Note: the PDK is modified. The flow below ran on IHP SG13G2 with a modified .lib file, in which the cells' delays, pin capacitances and power were randomly rescaled. The results are therefore not those of the original IHP SG13G2. The other PDK files (.lef, .gds, wire RC) are unchanged.

File: src/rtl/core_pkg.sv
// Shared types for the parametrised accumulator core: opcode, format and FSM state encodings.
package core_pkg;

  typedef enum logic [2:0] {
    ADD = 3'd0,
    SUB = 3'd1,
    AND = 3'd2,
    OR  = 3'd3,
    XOR = 3'd4,
    SHL = 3'd5,
    SHR = 3'd6,
    MOV = 3'd7
  } op_t;

  typedef enum logic [1:0] {
    FMT_REG  = 2'd0,
    FMT_IMM  = 2'd1,
    FMT_ILL2 = 2'd2,
    FMT_ILL3 = 2'd3
  } fmt_t;

  typedef enum logic [1:0] {
    IDLE = 2'd0,
    EXEC = 2'd1,
    WB   = 2'd2
  } state_t;

  function automatic logic fmt_legal(input fmt_t f);
    return (f == FMT_REG) || (f == FMT_IMM);
  endfunction

endpackage

File: src/rtl/param_core_alu.sv
// Combinational ALU: eight operations with carry/borrow and zero flags.
module param_alu
  import core_pkg::*;
#(
  parameter int DATA_W = 16
) (
  input  logic [DATA_W-1:0] a,
  input  logic [DATA_W-1:0] b,
  input  op_t               op,
  output logic [DATA_W-1:0] y,
  output logic              c,
  output logic              z
);

  localparam int SHW = $clog2(DATA_W);

  logic [SHW-1:0] sh_amt;
  assign sh_amt = b[SHW-1:0];

  // Result and carry select; C is only meaningful for ADD/SUB.
  always_comb begin
    y = {DATA_W{1'b0}};
    c = 1'b0;
    case (op)
      ADD:     {c, y} = {1'b0, a} + {1'b0, b};
      SUB:     begin
        y = a - b;
        c = (a < b);
      end
      AND:     y = a & b;
      OR:      y = a | b;
      XOR:     y = a ^ b;
      SHL:     y = a << sh_amt;
      SHR:     y = a >> sh_amt;
      MOV:     y = b;
      default: begin
        y = {DATA_W{1'b0}};
        c = 1'b0;
      end
    endcase
  end

  assign z = (y == {DATA_W{1'b0}});

endmodule

File: src/rtl/param_core.sv
// Parametrised accumulator core: valid/ready instruction intake, 3-state FSM,
// register file, Z/C flags, illegal-format pulse and a debug read port.
module param_core
  import core_pkg::*;
#(
  parameter int DATA_W = 16,
  parameter int NREGS  = 8,
  parameter int IMM_W  = 8,
  localparam int RAW     = $clog2(NREGS),
  localparam int INSTR_W = RAW + IMM_W + 5
) (
  input  logic               clk,
  input  logic               reset_n,
  input  logic [INSTR_W-1:0] instr,
  input  logic               instr_valid,
  output logic               instr_ready,
  output logic [DATA_W-1:0]  d_out,
  output logic               done,
  output logic               flag_z,
  output logic               flag_c,
  output logic               illegal,
  input  logic [RAW-1:0]     dbg_addr,
  output logic [DATA_W-1:0]  dbg_data
);

  state_t             state_q, state_d;
  logic               ready_q;
  logic [INSTR_W-1:0] ir_q;
  logic [DATA_W-1:0]  regs_q [NREGS];
  logic [DATA_W-1:0]  res_q, d_out_q;
  logic               c_q, z_q, legal_q;
  logic               flag_z_q, flag_c_q, done_q, illegal_q;

  logic [RAW-1:0]     rx_s, ry_s;
  logic [IMM_W-1:0]   field_s;
  op_t                op_s;
  fmt_t               fmt_s;
  logic [DATA_W-1:0]  a_s, b_s, y_s;
  logic               c_s, z_s, accept_s;

  assign rx_s     = ir_q[INSTR_W-1 -: RAW];
  assign field_s  = ir_q[IMM_W+4 -: IMM_W];
  assign ry_s     = field_s[IMM_W-1 -: RAW];
  assign op_s     = op_t'(ir_q[4:2]);
  assign fmt_s    = fmt_t'(ir_q[1:0]);
  assign a_s      = regs_q[rx_s];
  assign b_s      = (fmt_s == FMT_REG) ? regs_q[ry_s] : DATA_W'(field_s);
  // ready_q stays low through reset and its first post-release edge, so no accept sneaks in there.
  assign accept_s = instr_valid && ready_q;

  param_alu #(.DATA_W(DATA_W)) u_alu (
    .a  (a_s),
    .b  (b_s),
    .op (op_s),
    .y  (y_s),
    .c  (c_s),
    .z  (z_s)
  );

  // Next-state logic.
  always_comb begin
    state_d = state_q;
    case (state_q)
      IDLE: begin
        if (accept_s) state_d = EXEC;
        else          state_d = IDLE;
      end
      EXEC:    state_d = WB;
      WB:      state_d = IDLE;
      default: state_d = IDLE;
    endcase
  end

  // FSM, instruction latch, execute latches and retire pulses.
  always_ff @(posedge clk or negedge reset_n) begin
    if (!reset_n) begin
      state_q   <= IDLE;
      ready_q   <= 1'b0;
      ir_q      <= {INSTR_W{1'b0}};
      res_q     <= {DATA_W{1'b0}};
      c_q       <= 1'b0;
      z_q       <= 1'b0;
      legal_q   <= 1'b0;
      d_out_q   <= {DATA_W{1'b0}};
      flag_z_q  <= 1'b0;
      flag_c_q  <= 1'b0;
      done_q    <= 1'b0;
      illegal_q <= 1'b0;
    end else begin
      state_q   <= state_d;
      ready_q   <= (state_d == IDLE);
      done_q    <= (state_q == WB);
      illegal_q <= (state_q == WB) && !legal_q;
      if ((state_q == IDLE) && accept_s) begin
        ir_q <= instr;
      end
      if (state_q == EXEC) begin
        res_q   <= y_s;
        c_q     <= c_s;
        z_q     <= z_s;
        legal_q <= fmt_legal(fmt_s);
      end
      if ((state_q == WB) && legal_q) begin
        d_out_q  <= res_q;
        flag_z_q <= z_q;
        flag_c_q <= c_q;
      end
    end
  end

  // Register file write-back.
  always_ff @(posedge clk or negedge reset_n) begin
    if (!reset_n) begin
      for (int i = 0; i < NREGS; i++) regs_q[i] <= {DATA_W{1'b0}};
    end else if ((state_q == WB) && legal_q) begin
      regs_q[rx_s] <= res_q;
    end
  end

  assign instr_ready = ready_q;
  assign d_out       = d_out_q;
  assign done        = done_q;
  assign illegal     = illegal_q;
  assign flag_z      = flag_z_q;
  assign flag_c      = flag_c_q;
  assign dbg_data    = regs_q[dbg_addr];

endmodule

File: config.mk
export PLATFORM = ihp-sg13g2
export DESIGN_NAME = param_core
export DESIGN_NICKNAME = d
export VERILOG_FILES = /design/src/rtl/core_pkg.sv /design/src/rtl/param_core_alu.sv /design/src/rtl/param_core.sv
export SDC_FILE = /design/constraint.sdc
export NUM_CORES = 1
export LEC_CHECK = 0
export ABC_AREA = 1
export BUFFER_PORTS_ARGS = -buffer_cell sg13g2_buf_2
export CORE_MARGIN = 17
export CORE_UTILIZATION = 40
export CTS_CLUSTER_SIZE = 8
export DETAILED_ROUTE_END_ITERATION = 6
export GPL_ROUTABILITY_DRIVEN = 0
export LIB_FILES = /design/modified/sg13g2_stdcell_typ_1p20V_25C.lib
export SETUP_SLACK_MARGIN = 0.3
export SLEW_MARGIN = 0
export SYNTH_ARGS = -nofsm -noshare
export SYNTH_HDL_FRONTEND = slang
export SYNTH_HIERARCHICAL = 1
export SYNTH_SLANG_ARGS = --single-unit
File: constraint.sdc
create_clock -name clk -period 2.1 [get_ports clk]
set_input_delay 0.63 -clock clk [delete_from_list [all_inputs] [get_ports clk]]
set_output_delay 0.63 -clock clk [all_outputs]
set_load 0.02 [all_outputs]
File: ihp-sg13g2_excerpts/config.mk
# From ihp-sg13g2/config.mk (excerpt)
# A value set with ?= is a default, which the design's own settings replace.
export DONT_USE_CELLS += \
sg13g2_lgcp_1 \
sg13g2_sighold \
sg13g2_slgcp_1 \
sg13g2_dfrbp_2
export MIN_ROUTING_LAYER    ?= Metal2
export MAX_ROUTING_LAYER    ?= Metal5
File: ihp-sg13g2_excerpts/tech.lef
# From ihp-sg13g2/lef/sg13g2_tech.lef (excerpt)
LAYER Metal1
  TYPE ROUTING ;
  DIRECTION HORIZONTAL ;
  PITCH 0.42 ;
  WIDTH 0.16 ;
END Metal1
LAYER Metal2
  TYPE ROUTING ;
  DIRECTION VERTICAL ;
  PITCH 0.48 ;
  WIDTH 0.20 ;
END Metal2
LAYER Metal3
  TYPE ROUTING ;
  DIRECTION HORIZONTAL ;
  PITCH 0.42 ;
  WIDTH 0.20 ;
END Metal3
LAYER Metal4
  TYPE ROUTING ;
  DIRECTION VERTICAL ;
  PITCH 0.48 ;
  WIDTH 0.20 ;
END Metal4
LAYER Metal5
  TYPE ROUTING ;
  DIRECTION HORIZONTAL ;
  PITCH 0.42 ;
  WIDTH 0.20 ;
END Metal5
# From ihp-sg13g2/lef/sg13g2_stdcell.lef (excerpt)
SITE CoreSite
  CLASS CORE ;
  SIZE 0.48 BY 3.78 ;
END CoreSite
File: ihp-sg13g2_excerpts/setRC.tcl
# From ihp-sg13g2/setRC.tcl (excerpt)
# kohm/um and pF/um, for estimates until the routed wires are extracted.
set_layer_rc -layer Metal2 -resistance 2.53519E-03 -capacitance 1.69121E-04
set_layer_rc -layer Metal3 -resistance 1.54329E-03 -capacitance 1.82832E-04
set_layer_rc -layer Metal4 -resistance 6.31424E-04 -capacitance 1.66454E-04
set_layer_rc -layer Metal5 -resistance 6.84051E-04 -capacitance 8.57431E-05
set_wire_rc -signal -resistance 2.07259E-03 -capacitance 1.73072E-04
set_wire_rc -clock -resistance 2.48603E-03 -capacitance 1.44812E-04
File: ihp-sg13g2_excerpts/modified/cells.lib
/* modified .lib: these are not the original PDK's values */
/* An excerpt, not the whole library; the values are the modified ones that the flow read. It holds,
   for a selection of cell families, the type with the most total area after synthesis of run 1. It
   also covers part of the worst setup path after synthesis of run 1. Some of that path's arcs have
   their delay table, with only the index points near the path's slews and loads. Of an arc's
   conditions, only those that set its delay on the path are kept. Further tables are examples, with
   their first few index points only. Everything else is left out. */
/* /design/modified/sg13g2_stdcell_typ_1p20V_25C.lib (modified) */
library (sg13g2_stdcell_typ_1p20V_25C) {
  delay_model : table_lookup;
  capacitive_load_unit (1,pf);
  leakage_power_unit : "1pW";
  time_unit : "1ns";
  voltage_unit : "1V";
  nom_voltage : 1.2;
  power_lut_template (POWER_7x7ds1) {
    variable_1 : input_transition_time;
    variable_2 : total_output_net_capacitance;
  }
  lu_table_template (TIMING_DELAY_7x7ds1) {
    variable_1 : input_net_transition;
    variable_2 : total_output_net_capacitance;
  }
  power_lut_template (passive_POWER_7x1ds1) {
    variable_1 : input_transition_time;
  }
  cell (sg13g2_a21oi_1) {
    area : 9.072;
    cell_leakage_power : 151.11;
    pin (Y) {
      direction : "output";
      function : "!((A1*A2)+B1)";
      max_capacitance : 0.3;
      timing () {
        related_pin : "B1";
        timing_sense : negative_unate;
        timing_type : combinational;
        when : "(A1 * !A2)";
        cell_rise (TIMING_DELAY_7x7ds1) {
          index_1 ("0.0186, 0.0966");
          index_2 ("0.001, 0.0234");
          values ( \
            "0.0309763, 0.124517", \
            "0.0500319, 0.149183" \
          );
        }
      }
      internal_power () {
        related_pin : "B1";
        rise_power (POWER_7x7ds1) {
          index_1 ("0.0186, 0.0966, 0.174");
          index_2 ("0.001, 0.0234");
          values ( \
            "0.00277802, 0.0033323", \
            "0.00270439, 0.00302401", \
            "0.00289515, 0.00292918" \
          );
        }
      }
    }
    pin (A1) {
      direction : "input";
      capacitance : 0.00316462;
      rise_capacitance : 0.00313522;
      fall_capacitance : 0.00319402;
    }
    pin (A2) {
      direction : "input";
      capacitance : 0.00320196;
      rise_capacitance : 0.00325061;
      fall_capacitance : 0.00315332;
    }
    pin (B1) {
      direction : "input";
      capacitance : 0.0030222;
      rise_capacitance : 0.00309624;
      fall_capacitance : 0.00294818;
    }
  }
  cell (sg13g2_and2_1) {
    area : 9.072;
    cell_leakage_power : 100.455;
    pin (X) {
      direction : "output";
      function : "(A*B)";
      max_capacitance : 0.3;
      timing () {
        related_pin : "A";
        timing_sense : positive_unate;
        timing_type : combinational;
        cell_rise (TIMING_DELAY_7x7ds1) {
          index_1 ("0.0186, 0.0966");
          index_2 ("0.001, 0.0234");
          values ( \
            "0.0656345, 0.133731", \
            "0.0975023, 0.166563" \
          );
        }
      }
    }
    pin (A) {
      direction : "input";
      capacitance : 0.00241543;
      rise_capacitance : 0.00241715;
      fall_capacitance : 0.0024137;
    }
    pin (B) {
      direction : "input";
      capacitance : 0.00240931;
      rise_capacitance : 0.00246002;
      fall_capacitance : 0.0023586;
    }
  }
  cell (sg13g2_buf_2) {
    area : 9.072;
    cell_leakage_power : 268.687;
    pin (X) {
      direction : "output";
      function : "A";
      max_capacitance : 0.6;
    }
    pin (A) {
      direction : "input";
      capacitance : 0.00343123;
      rise_capacitance : 0.00348853;
      fall_capacitance : 0.00337393;
    }
  }
  cell (sg13g2_buf_4) {
    area : 14.5152;
    pin (X) {
      direction : "output";
      function : "A";
      max_capacitance : 1.2;
      timing () {
        related_pin : "A";
        timing_sense : positive_unate;
        timing_type : combinational;
        cell_fall (TIMING_DELAY_7x7ds1) {
          index_1 ("0.0186, 0.0966, 0.174");
          index_2 ("0.001, 0.0936");
          values ( \
            "0.0680646, 0.138044", \
            "0.108831, 0.17991", \
            "0.135732, 0.209085" \
          );
        }
      }
    }
    pin (A) {
      direction : "input";
      capacitance : 0.00484982;
      rise_capacitance : 0.00505555;
      fall_capacitance : 0.00464409;
    }
  }
  cell (sg13g2_dfrbpq_1) {
    area : 48.9888;
    cell_leakage_power : 536.042;
    pin (Q) {
      direction : "output";
      function : "IQ";
      max_capacitance : 0.3;
      timing () {
        related_pin : "CLK";
        timing_sense : non_unate;
        timing_type : rising_edge;
        cell_fall (TIMING_DELAY_7x7ds1) {
          index_1 ("0.0186, 0.0966, 0.174");
          index_2 ("0.001, 0.0234");
          values ( \
            "0.145028, 0.196571", \
            "0.18038, 0.232042", \
            "0.204146, 0.255781" \
          );
        }
      }
    }
    pin (CLK) {
      direction : "input";
      capacitance : 0.00301895;
      rise_capacitance : 0.00323659;
      fall_capacitance : 0.00276504;
      internal_power () {
        rise_power (passive_POWER_7x1ds1) {
          index_1 ("0.0186, 0.0966");
          values ( \
            "0.0129248, 0.0124728" \
          );
        }
      }
    }
    pin (D) {
      direction : "input";
      capacitance : 0.00154739;
      rise_capacitance : 0.00153639;
      fall_capacitance : 0.00155839;
    }
    pin (RESET_B) {
      direction : "input";
      capacitance : 0.00554446;
      rise_capacitance : 0.00555528;
      fall_capacitance : 0.00553543;
    }
    ff (IQ,IQN) {
      clear : "RESET_B'";
      clocked_on : "CLK";
      next_state : "D";
    }
  }
  cell (sg13g2_inv_1) {
    area : 5.4432;
    cell_leakage_power : 90.7246;
    pin (Y) {
      direction : "output";
      function : "!(A)";
      max_capacitance : 0.3;
      timing () {
        related_pin : "A";
        timing_sense : negative_unate;
        timing_type : combinational;
        cell_rise (TIMING_DELAY_7x7ds1) {
          index_1 ("0.0186, 0.0966");
          index_2 ("0.0234, 0.039");
          values ( \
            "0.0908397, 0.137107", \
            "0.136296, 0.184406" \
          );
        }
      }
    }
    pin (A) {
      direction : "input";
      capacitance : 0.00309685;
      rise_capacitance : 0.00315274;
      fall_capacitance : 0.00304097;
    }
  }
  cell (sg13g2_nand2_1) {
    area : 7.2576;
    cell_leakage_power : 69.0588;
    pin (Y) {
      direction : "output";
      function : "!(A*B)";
      max_capacitance : 0.3;
      internal_power () {
        related_pin : "B";
        rise_power (POWER_7x7ds1) {
          index_1 ("0.0186, 0.0966");
          index_2 ("0.001, 0.0234");
          values ( \
            "0.00210997, 0.00226955", \
            "0.00194495, 0.00212231" \
          );
        }
      }
    }
    pin (A) {
      direction : "input";
      capacitance : 0.0040403;
      rise_capacitance : 0.0040987;
      fall_capacitance : 0.00398191;
    }
    pin (B) {
      direction : "input";
      capacitance : 0.00416937;
      rise_capacitance : 0.00433444;
      fall_capacitance : 0.00400428;
    }
  }
  cell (sg13g2_nand2b_1) {
    area : 9.072;
    pin (Y) {
      direction : "output";
      function : "!(!A_N*B)";
      max_capacitance : 0.3;
      timing () {
        related_pin : "B";
        timing_sense : negative_unate;
        timing_type : combinational;
        cell_fall (TIMING_DELAY_7x7ds1) {
          index_1 ("0.0186, 0.0966");
          index_2 ("0.001, 0.0234");
          values ( \
            "0.024606, 0.0861289", \
            "0.0397599, 0.109178" \
          );
        }
      }
    }
    pin (A_N) {
      direction : "input";
      capacitance : 0.00313905;
      rise_capacitance : 0.00318094;
      fall_capacitance : 0.00309716;
    }
    pin (B) {
      direction : "input";
      capacitance : 0.00423552;
      rise_capacitance : 0.00440119;
      fall_capacitance : 0.00406986;
    }
  }
  cell (sg13g2_nor2_1) {
    area : 7.2576;
    cell_leakage_power : 86.2404;
    pin (Y) {
      direction : "output";
      function : "!(A+B)";
      max_capacitance : 0.3;
      timing () {
        related_pin : "A";
        timing_sense : negative_unate;
        timing_type : combinational;
        cell_fall (TIMING_DELAY_7x7ds1) {
          index_1 ("0.0186, 0.0966");
          index_2 ("0.001, 0.0234");
          values ( \
            "0.0248955, 0.0758929", \
            "0.0509223, 0.122015" \
          );
        }
      }
    }
    pin (A) {
      direction : "input";
      capacitance : 0.00343597;
      rise_capacitance : 0.00340376;
      fall_capacitance : 0.00346817;
    }
    pin (B) {
      direction : "input";
      capacitance : 0.00329854;
      rise_capacitance : 0.00338183;
      fall_capacitance : 0.00321523;
    }
  }
  cell (sg13g2_o21ai_1) {
    area : 9.072;
    cell_leakage_power : 113.976;
    pin (Y) {
      direction : "output";
      function : "!((A1+A2)*B1)";
      max_capacitance : 0.3;
      timing () {
        related_pin : "A1";
        timing_sense : negative_unate;
        timing_type : combinational;
        cell_rise (TIMING_DELAY_7x7ds1) {
          index_1 ("0.0186, 0.0966, 0.174");
          index_2 ("0.001, 0.0234");
          values ( \
            "0.0761993, 0.254935", \
            "0.108697, 0.291876", \
            "0.129828, 0.323492" \
          );
        }
      }
    }
    pin (A1) {
      direction : "input";
      capacitance : 0.003911;
      rise_capacitance : 0.00401845;
      fall_capacitance : 0.00380355;
    }
    pin (A2) {
      direction : "input";
      capacitance : 0.0038751;
      rise_capacitance : 0.00409195;
      fall_capacitance : 0.00365825;
    }
    pin (B1) {
      direction : "input";
      capacitance : 0.00372317;
      rise_capacitance : 0.00382756;
      fall_capacitance : 0.00361878;
    }
  }
  cell (sg13g2_xnor2_1) {
    area : 14.5152;
    cell_leakage_power : 186.976;
    pin (Y) {
      direction : "output";
      function : "!(A^B)";
      max_capacitance : 0.3;
      timing () {
        related_pin : "A";
        timing_sense : non_unate;
        timing_type : combinational;
        cell_rise (TIMING_DELAY_7x7ds1) {
          index_1 ("0.0186, 0.0966");
          index_2 ("0.001, 0.0234, 0.039");
          values ( \
            "0.0435169, 0.149132, 0.221078", \
            "0.0655502, 0.174866, 0.247103" \
          );
        }
      }
    }
    pin (A) {
      direction : "input";
      capacitance : 0.00562179;
      rise_capacitance : 0.00565498;
      fall_capacitance : 0.0055886;
    }
    pin (B) {
      direction : "input";
      capacitance : 0.00508831;
      rise_capacitance : 0.00510961;
      fall_capacitance : 0.00506701;
    }
  }
}
# results with the modified .lib
Use of the excerpt's cells after synthesis of run 1
{"cell_type": "dfrbpq_1", "n": 186, "area_um2": 9111.9}
{"cell_type": "nand2_1", "n": 598, "area_um2": 4340.0}
{"cell_type": "a21oi_1", "n": 259, "area_um2": 2349.6}
{"cell_type": "nor2_1", "n": 234, "area_um2": 1698.3}
{"cell_type": "inv_1", "n": 231, "area_um2": 1257.4}
{"cell_type": "nand2b_1", "n": 92, "area_um2": 834.6}
{"cell_type": "buf_2", "n": 67, "area_um2": 607.8}
{"cell_type": "buf_4", "n": 24, "area_um2": 348.4}
{"cell_type": "o21ai_1", "n": 34, "area_um2": 308.4}
{"cell_type": "xnor2_1", "n": 12, "area_um2": 174.2}
{"cell_type": "and2_1", "n": 1, "area_um2": 9.1}
{"cell_type": "other types (19)", "n": 543, "area_um2": 5557.1}
{"cell_type": "all cells", "n": 2281, "area_um2": 26596.8}

Slew, load and delay along the worst setup path after synthesis of run 1
No wires, ideal clock.
{"block": "synth_path_start", "path_kind": "reg2reg", "launch_clk_at_ns": 0.0000}
{"cell_type": "dfrbpq_1", "arc": "CLK to Q", "edge_in_out": "rise to fall", "input_slew_ns": 0.0000, "fanout": 1, "output_load_pF": 0.0046, "cell_delay_ns": 0.1450}
{"cell_type": "buf_4", "arc": "A to X", "edge_in_out": "fall to fall", "input_slew_ns": 0.0234, "fanout": 9, "output_load_pF": 0.0268, "cell_delay_ns": 0.0901}
{"cell_type": "inv_1", "arc": "A to Y", "edge_in_out": "fall to rise", "input_slew_ns": 0.0385, "fanout": 7, "output_load_pF": 0.0253, "cell_delay_ns": 0.1080}
{"cell_type": "buf_2", "arc": "A to X", "edge_in_out": "rise to rise", "input_slew_ns": 0.1183, "fanout": 10, "output_load_pF": 0.0433, "cell_delay_ns": 0.1815}
{"cell_type": "nand2_1", "arc": "B to Y", "edge_in_out": "rise to fall", "input_slew_ns": 0.1072, "fanout": 1, "output_load_pF": 0.0040, "cell_delay_ns": 0.0494}
{"cell_type": "nand3_1", "arc": "A to Y", "edge_in_out": "fall to rise", "input_slew_ns": 0.0291, "fanout": 1, "output_load_pF": 0.0041, "cell_delay_ns": 0.0247}
{"cell_type": "nand2_1", "arc": "A to Y", "edge_in_out": "rise to fall", "input_slew_ns": 0.0368, "fanout": 1, "output_load_pF": 0.0040, "cell_delay_ns": 0.0316}
{"cell_type": "nand2_1", "arc": "A to Y", "edge_in_out": "fall to rise", "input_slew_ns": 0.0250, "fanout": 1, "output_load_pF": 0.0041, "cell_delay_ns": 0.0218}
{"cell_type": "nand3_1", "arc": "A to Y", "edge_in_out": "rise to fall", "input_slew_ns": 0.0263, "fanout": 4, "output_load_pF": 0.0309, "cell_delay_ns": 0.1487}
{"cell_type": "buf_8", "arc": "A to X", "edge_in_out": "fall to fall", "input_slew_ns": 0.1758, "fanout": 10, "output_load_pF": 0.0465, "cell_delay_ns": 0.1550}
{"cell_type": "buf_8", "arc": "A to X", "edge_in_out": "fall to fall", "input_slew_ns": 0.0420, "fanout": 10, "output_load_pF": 0.0393, "cell_delay_ns": 0.0957}
{"cell_type": "nand2_1", "arc": "B to Y", "edge_in_out": "fall to rise", "input_slew_ns": 0.0337, "fanout": 3, "output_load_pF": 0.0130, "cell_delay_ns": 0.0438}
{"cell_type": "(+8 left out)"}
{"cell_type": "nand2b_1", "arc": "B to Y", "edge_in_out": "rise to fall", "input_slew_ns": 0.0577, "fanout": 1, "output_load_pF": 0.0032, "cell_delay_ns": 0.0387}
{"cell_type": "nor2_1", "arc": "B to Y", "edge_in_out": "fall to rise", "input_slew_ns": 0.0245, "fanout": 1, "output_load_pF": 0.0041, "cell_delay_ns": 0.0551}
{"cell_type": "nand2_1", "arc": "A to Y", "edge_in_out": "rise to fall", "input_slew_ns": 0.0533, "fanout": 1, "output_load_pF": 0.0066, "cell_delay_ns": 0.0428}
{"cell_type": "nor2_2", "arc": "A to Y", "edge_in_out": "fall to rise", "input_slew_ns": 0.0358, "fanout": 1, "output_load_pF": 0.0043, "cell_delay_ns": 0.0542}
{"cell_type": "nand3_1", "arc": "C to Y", "edge_in_out": "rise to fall", "input_slew_ns": 0.0446, "fanout": 1, "output_load_pF": 0.0066, "cell_delay_ns": 0.0651}
{"cell_type": "nor2_2", "arc": "A to Y", "edge_in_out": "fall to rise", "input_slew_ns": 0.0535, "fanout": 1, "output_load_pF": 0.0041, "cell_delay_ns": 0.0590}
{"cell_type": "nand2_1", "arc": "A to Y", "edge_in_out": "rise to fall", "input_slew_ns": 0.0396, "fanout": 1, "output_load_pF": 0.0061, "cell_delay_ns": 0.0382}
{"cell_type": "nor3_2", "arc": "C to Y", "edge_in_out": "fall to rise", "input_slew_ns": 0.0342, "fanout": 1, "output_load_pF": 0.0041, "cell_delay_ns": 0.0643}
{"cell_type": "nand3_1", "arc": "A to Y", "edge_in_out": "rise to fall", "input_slew_ns": 0.0638, "fanout": 1, "output_load_pF": 0.0066, "cell_delay_ns": 0.0614}
{"cell_type": "nor2_2", "arc": "A to Y", "edge_in_out": "fall to rise", "input_slew_ns": 0.0552, "fanout": 1, "output_load_pF": 0.0034, "cell_delay_ns": 0.0573}
{"cell_type": "nor2_1", "arc": "A to Y", "edge_in_out": "rise to fall", "input_slew_ns": 0.0354, "fanout": 1, "output_load_pF": 0.0030, "cell_delay_ns": 0.0353}
{"cell_type": "a21oi_1", "arc": "B1 to Y", "edge_in_out": "fall to rise", "input_slew_ns": 0.0293, "fanout": 1, "output_load_pF": 0.0015, "cell_delay_ns": 0.0359}
{"block": "synth_capture", "t_arrival_ns": 2.0396, "t_required_ns": 1.9868, "setup_slack_ns": -0.0527}

# results with the modified .lib
==> flow_summary_export.csv, run 1 <==
group,metric,value,unit
run_status,status,"finished with violations",
run_status,violations,"max-fanout violations, negative setup slack",
drt,routed_wl,78.6,mm
layout,final_area,0.0341,mm²
clock_network,cts_max_level,5,
floorplan,core-area,0.0652,mm²
hold_path,min_to,"ir_q[9]",
yosys,ys_types,30,
clock_network,clk_latency,0.48,ns
drt,vias,17700,
timing,setup_viol,9,
timing,slew_violations,0,
layout,nets,2811,
floorplan,die_w,292,µm
global_route,grt_max_degree,17,
place,portBuffers,58,
hold_path,min_path_cells,2,
clock_network,clockRootBuffer,"buf_8",
layout,mostFrequentLayoutCells,"nand2_1 (535), buf_1 (366), nand3_1 (254)",
floorplan,fp.dieH,292,µm
clock_network,cts_buffers,49,
critical_path,r2r_end,"z_q",
timing,relSlewSlack,82.7,%
yosys,seq_area_frac_synth,34.3,%
timing,tightest_slew,0.433,ns
timing,finalHoldViolCount,0,
timing,worst_slack,-0.202,ns
drt,drc_errors,0,
critical_path,critPathKind,"reg -> reg",
hold_path,min_from,"ir_q[9]",
power_and_ir_drop,power_leakage,2390,nW
timing,rsz0062_at_grt,"true",
drt,route.antenna.remaining_nets,0,
yosys,synth.avg_cell_area,11.7,µm²
floorplan,start_util,40.8,%
hold_path,hold_class,"reg -> reg",
critical_path,cpLargestDelayFamily,"simple AND/OR/NAND/NOR gates",
timing,finClkSkew,0.0144,ns
global_route,grt_usage,11.9,%
place,post_dp_cell_area,0.0306,mm²
timing,min_period,2.30,ns
layout,area_growth,28.3,%
place,hpwl,62.4,mm
power_and_ir_drop,power_density,992,mW/mm²
power_and_ir_drop,ir_drop,0.0416,V
critical_path,worstPathMaxFanout,8,
critical_path,cp_num_buf_inv,4,
floorplan,taps,0,
critical_path,crit_slowest_cell,"dfrbpq_2",
floorplan,fp-row-count,67,
clock_network,clk_pin_slew,0.03,ns
yosys,ys_warn_count,4,
critical_path,r2r_cells,30,
timing,period_share,110,%
drt,drtPass1Iterations,5,
critical_path,crit_arrival,2.66,ns
yosys,syn_nets,2303,
yosys,ys_seq_elements,186,
drt,drt-initial-drc-count,1429,
layout,drive_above_1_share,17.5,%
layout,fin_util,52.4,%
run,drv_cap,0,
global_route,antenna_found_initial,0,
drt,viasPerCell,6.32,
drt,routedWlPerCell,28.1,µm
clock_network,clock_sinks,186,
critical_path,cp.required,2.46,ns
layout,final_common_cell,"nand2_1",
critical_path,start_kind,"register",
yosys,synthesis.area,0.0266,mm²
critical_path,cp-end-kind,"register",
floorplan,dieArea,0.0852,mm²
clock_network,cts_tree,"built",
timing,clock.fmax,0.434,GHz
critical_path,ff2ff_setup_slack,-0.20,ns
place,place_ws,-0.258,ns
floorplan,ios,59,
critical_path,cpPeakStageDelay,0.30,ns
timing,fin_tns_setup,-0.824,ns
layout,antenna_cells,0,
global_route,overflow,0,
yosys,syn_inst,2281,
clock_network,clock_path_buffers,3,
global_route,grt_pass1_wl,117,mm
global_route,grt_pass1_vias,16600,
timing,drv_fanout,1,
critical_path,crit_top_cell,"nand2_2",
critical_path,r2r-start,"ir_q[13]",
-- cell type report --
| type | count | area, µm² |
|---|---|---|
| Clock buffer | 51 | 1520 |
| Clock inverter | 6 | 32.7 |
| Fill cell | 3852 | 31000 |
| Inverter | 245 | 1450 |
| Multi-Input combinational cell | 1700 | 14900 |
| Sequential cell | 186 | 9120 |
| Timing Repair Buffer | 607 | 7090 |
-- power by group --
group | internal [mW] | switching (mW)
clock network | 3.59 | 1.36
logic | 8.92 | 10.6
registers | 8.21 | 1.14
total | 20.7 | 13.1
-- logic make-up (layout without fill, tap and decap cells) --
group | after synthesis | after routing | share of synthesized area [%]
compound gates | 350 | 350 | 12.8
xor+xnor | 13 | 13 | 0.709
buf+inv | 395 | 909 | 11.2
flops | 186 | 186 | 34.3
simple gates | 1337 | 1337 | 41.0
-- worst reg2reg max path: cells and delay by family (launching register included) --
kind | cells | stage delay [ns]
compound gates | 3 | 0.20
buf+inv | 4 | 0.47
flops | 1 | 0.30
simple gates | 23 | 1.19
-- registers in the layout (all words and copies together), names as in the netlist, 2 cells and up --
register,count
res_q,16
regs_q,128
state_q,2
ir_q,16
d_out,16
-- metal layers --
layer	track usage (%)	wire length [µm]	vias to the layer above
Metal1	-	-	8589
Metal2	28.5	36400	8109
Metal3	19.4	35300	949
Metal4	0.457	6730	27
Metal5	0.0444	179	-
-- how the worst max path moves through the flow --
stage	startpoint	end	depth (start not counted)
global placement	ir_q[14]	c_q	29
detailed placement	ir_q[10]	c_q	29
finish	ir_q[13]	z_q	30
CTS	ir_q[13]	c_q	26
global route	ir_q[10]	z_q	31
floorplan	ir_q[14]	z_q	31
-- timing repair --
| action | 4_1_cts | 5_1_grt |
|---|---|---|
| pin swaps | 52 | 39 |
| setup buffers | 20 | 11 |
| gates resized for setup | 161 | 67 |
| hold buffers | 0 | 0 |
| endpoints found under the setup margin | 32 | 33 |
-- synth_stat cells (all sizes together) --
master | count | area (µm²)
a21o | 18 | 229
a21oi | 279 | 2640
a221oi | 7 | 102
a22oi | 12 | 130
and2 | 1 | 9.07
buf | 150 | 1600
dfrbpq | 186 | 9110
inv | 245 | 1380
nand2 | 625 | 4630
nand2b | 97 | 907
nand3 | 254 | 2300
nand3b | 1 | 12.7
nand4 | 99 | 1080
nor2 | 247 | 1840
nor2b | 3 | 27.2
nor3 | 8 | 79.8
nor4 | 2 | 21.8
o21ai | 34 | 308
xnor2 | 12 | 174
xor2 | 1 | 14.5
-- through the flow --
step	power (mW)	instances	hold WS (ns)
6_report	33.9	2795	0.268
5_1_grt	35.6	2795	0.275
4_1_cts	33.1	2784	0.270
3_5_place_dp	27.2	2707	0.262
3_3_place_gp	27.0	2705	0.257
2_1_floorplan	20.9	2281	0.233
Note: power is estimated with default switching activity, not from simulation.
==> run 2, diff against run 1 <==
--- a/config.mk
+++ b/config.mk
@@ -7,6 +7,7 @@
 export LEC_CHECK = 0
 export ABC_AREA = 1
 export BUFFER_PORTS_ARGS = -buffer_cell sg13g2_buf_2
+export CORE_ASPECT_RATIO = 0.8
 export CORE_MARGIN = 17
 export CORE_UTILIZATION = 40
 export CTS_CLUSTER_SIZE = 8
# results with the modified .lib
==> run 2 against run 1 <==
The run still ends with max-fanout violations, negative setup slack unresolved. Maximum frequency is 0.53% higher. First-iteration DRC count down 11%. Final cell count rose by 0.72%. Sequential power is essentially flat. Global-route usage increased by 0.43 points. Via count grew 0.14%. Highest routed layer unchanged.
==> flow_summary_export.csv, run 2 (synthesized netlist as in run 1, its figures left out) <==
group,metric,value,unit
run_status,status,"finished with violations",
run_status,violations,"max-fanout violations, negative setup slack",
drt,routed_wl,80.9,mm
global_route,overflow,0,
critical_path,critPathKind,"reg -> reg",
layout,mostFrequentLayoutCells,"nand2_1 (533), buf_1 (373), nand3_1 (254)",
timing,finClkSkew,0.0121,ns
place,place_ws,-0.191,ns
floorplan,taps,0,
global_route,grt_pass1_wl,122,mm
floorplan,fp.dieH,265,µm
hold_path,hold_class,"reg -> reg",
floorplan,start_util,40.7,%
power_and_ir_drop,power_density,1040,mW/mm²
clock_network,clock_path_buffers,3,
clock_network,cts_buffers,49,
critical_path,crit_arrival,2.53,ns
power_and_ir_drop,ir_drop,0.0326,V
floorplan,ios,59,
layout,fillCellCount,3792,
drt,vias,17700,
critical_path,cpPeakStageDelay,0.23,ns
timing,relSlewSlack,82.3,%
global_route,grt_usage,12.3,%
critical_path,cp_num_buf_inv,5,
run,drv_cap,0,
timing,clock.fmax,0.437,GHz
drt,drt-initial-drc-count,1273,
place,hpwl,64.2,mm
timing,min_period,2.29,ns
layout,final_common_cell,"nand2_1",
floorplan,core-area,0.0653,mm²
critical_path,crit_cells,31,
critical_path,start_kind,"register",
global_route,grt_pass1_vias,17100,
power_and_ir_drop,power_leakage,2370,nW
layout,top_register,"regs_q",
power_and_ir_drop,power.total,36.7,mW
drt,drtPass1Iterations,5,
drt,drc_errors,0,
critical_path,cp-end-kind,"register",
place,portBuffers,58,
critical_path,worstPathMaxFanout,8,
critical_path,crit_top_cell,"nand3_1",
layout,area_growth,32.7,%
layout,drive_above_1_share,17.8,%
timing,rsz0062_at_grt,"true",
critical_path,r2r_cells,31,
floorplan,dieArea,0.0853,mm²
drt,routedWlPerCell,28.7,µm
critical_path,cpLargestDelayFamily,"simple AND/OR/NAND/NOR gates",
timing,drv_fanout,1,
layout,nets,2832,
timing,period_share,109,%
layout,largest_reg_flops,128,
timing,slew_violations,0,
hold_path,min_path_cells,2,
clock_network,clk_pin_slew,0.03,ns
clock_network,clk_latency,0.36,ns
clock_network,clockRootBuffer,"buf_16",
clock_network,cts-hold-fix-buffers,0,
critical_path,crit_slowest_cell,"dfrbpq_2",
place,post_dp_cell_area,0.0310,mm²
floorplan,fp-row-count,60,
clock_network,cts_tree,"built",
layout,regArea,0.00912,mm²
global_route,grt_max_degree,17,
drt,viasPerCell,6.29,
clock_network,clock_sinks,186,
clock_network,cts_max_level,5,
timing,worst_slack,-0.190,ns
drt,route.antenna.remaining_nets,0,
layout,antenna_cells,0,
timing,tightest_slew,0.443,ns
layout,multiInputGateArea,0.0149,mm²
floorplan,die_w,322,µm
global_route,antenna_found_initial,0,
critical_path,cp.required,2.34,ns
timing,setup_viol,6,
layout,final_area,0.0353,mm²
timing,finalHoldViolCount,0,
[run 2: cell types whose count changed in the layout (fill, tap and decap cells not counted), sizes merged]
cell and change:
buf +20
[run 2: power by group]
group          switching (mW)  total, mW  internal [mW]
registers                1.16       9.39           8.23
logic                    10.9       20.4           9.51
clock network            1.58       6.89           5.30
total                    13.6       36.7           23.0
[run 2: metrics by stage]
| step | instances | hold slack, ns | TNS, ns | util, % |
|---|---|---|---|---|
| final | 2815 | 0.269 | -0.518 | 54.0 |
| after floorplan | 2281 | 0.233 | 0 | - |
| after detailed placement | 2721 | 0.266 | -0.911 | 47.4 |
| after global routing | 2815 | 0.282 | -1.42 | 54.0 |
| after CTS | 2788 | 0.273 | -0.296 | 53.0 |
| after global placement | 2721 | 0.257 | -0.487 | 47.4 |
[run 2: tightest hold or removal path: stages (launching register included)]
cell and delay [ns]:
dfrbpq_1 0.17, inv_1 0.04, a21oi_1 0.03
[run 2: area by class of cell]
cell class,instances,share of cell area (%)
inverter,245,4.17
multi-input combinational,1700,42.3
clock inverter,6,0.0926
timing repair buffer,628,21.3
sequential,186,25.8
clock buffer,50,6.32
[run 2: what timing repair did]
item	4_1_cts	5_1_grt
setup buffers	11	27
endpoints found under the setup margin	32	32
resized for setup	167	62
pin swaps	23	25
[run 2: final timing paths]
path / start / to / slack, ns
min in group asynchronous: reset_n / regs_q[61] / 0.76
setup / recovery: ir_q[10] / z_q / -0.19
hold reg to reg: ir_q[7] / ir_q[7] / 0.27
max in group asynchronous: reset_n / res_q[1] / 0.82
setup reg to reg: ir_q[10] / z_q / -0.19
hold / removal: ir_q[7] / ir_q[7] / 0.27
[run 2: per-layer routing]
layer   vias up  GRT usage [%]  wire length (µm)
Metal5        -              0               424
Metal1     8624              -                 -
Metal4       39           1.13              6750
Metal2     8107           27.1             35200
Metal3      929           21.5             38600
==> run 3, diff against run 2 <==
--- a/config.mk
+++ b/config.mk
@@ -6,12 +6,12 @@
 export NUM_CORES = 1
 export LEC_CHECK = 0
 export ABC_AREA = 1
-export BUFFER_PORTS_ARGS = -buffer_cell sg13g2_buf_2
 export CORE_ASPECT_RATIO = 0.8
 export CORE_MARGIN = 17
-export CORE_UTILIZATION = 40
+export CORE_UTILIZATION = 45
 export CTS_CLUSTER_SIZE = 8
 export DETAILED_ROUTE_END_ITERATION = 6
+export DONT_BUFFER_PORTS = 1
 export GPL_ROUTABILITY_DRIVEN = 0
 export LIB_FILES = /design/modified/sg13g2_stdcell_typ_1p20V_25C.lib
 export SETUP_SLACK_MARGIN = 0.3
# results with the modified .lib
==> run 3 against run 2 <==
The flow still finishes with violations (max-fanout violations, negative setup slack). Register-to-register slack got worse by 0.02 ns. Sequential cell count did not move. Via count fell by 4.8%. Hold slack got worse by 0.013 ns. Global-route usage rose by 0.62 points. Final cell count fell by 5.3%. Utilization rose by 1.1 points. Worst setup slack got worse by 0.024 ns. Clock skew rose by 0.0034 ns.
==> flow_summary_export.csv, run 3 (synthesized netlist as in run 1, its figures left out) <==
group,metric,value,unit
floorplan,dieArea,0.0769,mm²
drt,drc_errors,0,
critical_path,r2r-start,"ir_q[14]",
clock_network,cts_tree,"built",
critical_path,cpLargestDelayFamily,"simple AND/OR/NAND/NOR gates",
critical_path,cp.required,2.45,ns
critical_path,r2r_end,"z_q",
critical_path,cp-end-kind,"register",
critical_path,critPathKind,"reg -> reg",
critical_path,crit_arrival,2.67,ns
layout,drive_above_1_share,15.7,%
layout,nets,2684,
clock_network,clock_sinks,186,
global_route,grt_usage,12.9,%
place,hpwl,59.5,mm
critical_path,start_kind,"register",
clock_network,clock_path_buffers,3,
floorplan,core-area,0.0584,mm²
floorplan,fp.dieH,251,µm
drt,routed_wl,76.2,mm
timing,period_share,110,%
global_route,antenna_found_initial,0,
timing,setup_viol,7,
floorplan,fp-row-count,57,
floorplan,taps,0,
clock_network,clk_latency,0.48,ns
timing,rsz0062_at_grt,"true",
drt,metal2_length,34.9,mm
timing,finalHoldViolCount,0,
layout,final_cells,2667,
floorplan,start_util,45.5,%
critical_path,crit_slowest_cell,"dfrbpq_2",
timing,worst_slack,-0.213,ns
drt,wl_metal3,36.4,mm
layout,area_growth,21.2,%
layout,largest_reg_flops,128,
layout,mostFrequentLayoutCells,"nand2_1 (529), buf_1 (328), nand3_1 (254)",
floorplan,die_w,306,µm
critical_path,crit_top_cell,"nand2_2",
hold_path,hold_class,"in -> async",
place,post-place-cells,2586,
drt,drtPass1Iterations,5,
clock_network,cts-hold-fix-buffers,0,
drt,viasPerCell,6.31,
clock_network,clockRootBuffer,"buf_8",
place,portBuffers,0,
clock_network,clk_pin_slew,0.03,ns
layout,top_register,"regs_q",
timing,holdWs,0.256,ns
critical_path,r2r_cells,30,
clock_network,cts_buffers,49,
run_status,status,"finished with violations",
critical_path,ff2ff_setup_slack,-0.21,ns
layout,fillCellCount,3388,
timing,slew_violations,0,
timing,clock.fmax,0.432,GHz
place,place_ws,-0.382,ns
global_route,grt_max_degree,187,
critical_path,cpPeakStageDelay,0.24,ns
clock_network,cts_max_level,5,
timing,relSlewSlack,82.4,%
timing,drv_fanout,1,
timing,finClkSkew,0.0155,ns
layout,final_common_cell,"nand2_1",
global_route,grt_pass1_wl,115,mm
critical_path,worstPathMaxFanout,6,
drt,route.antenna.remaining_nets,0,
run_status,violations,"max-fanout violations, negative setup slack",
critical_path,cp_num_buf_inv,4,
layout,final_area,0.0322,mm²
drt,wl_metal4,4.73,mm
global_route,grt_pass1_vias,16300,
global_route,overflow,0,
layout,antenna_cells,0,
drt,drt-initial-drc-count,1333,
critical_path,crit_cells,30,
timing,tightest_slew,0.442,ns
floorplan,ios,59,
place,post_dp_cell_area,0.0293,mm²
timing,min_period,2.31,ns
drt,routedWlPerCell,28.6,µm
drt,vias,16800,
run,drv_cap,0,
run 3: changes by cell type in the layout (fill, tap and decap cells not counted), sizes merged:
cell | before | now
buf | 678 | 530
run 3: what timing repair did:
action | in CTS | in global routing
resized for setup | 137 | 54
endpoints found under the setup margin | 34 | 35
pin swaps | 34 | 20
setup buffers | 17 | 8
run 3: area by class of cell:
type	instances	area, µm²	area share [%]
clock inverters	6	32.7	0.101
inverters	245	1450	4.49
repair buffers	480	5100	15.8
multi-input cells	1700	15000	46.6
clock buffers	50	1510	4.69
flip-flops and latches	186	9120	28.3
run 3: worst max-delay path by stage:
stage	to	from
after detailed placement	z_q	ir_q[14]
after floorplan	z_q	ir_q[14]
after global routing	z_q	ir_q[14]
final	z_q	ir_q[14]
after global placement	z_q	ir_q[1]
after CTS	z_q	ir_q[14]
run 3: stage by stage:
stage | utilization (%) | TNS (ns)
2_1_floorplan | - | 0
3_3_place_gp | 50.2 | -0.585
3_5_place_dp | 50.2 | -2.29
4_1_cts | 54.6 | -0.348
5_1_grt | 55.2 | -2.10
6_report | 55.2 | -0.918
run 3: routing by layer:
metal	track usage [%]	vias to the layer above	part of all wire [%]
Metal1	-	8306	-
Metal2	29.8	7837	46
Metal3	22.3	682	48
Metal4	0.446	17	6.2
Metal5	0	-	0.16
Power of run 3 is left out: the tool's default activity adds up to more than one toggle a clock period on the data nets, which glitch-free logic cannot reach.
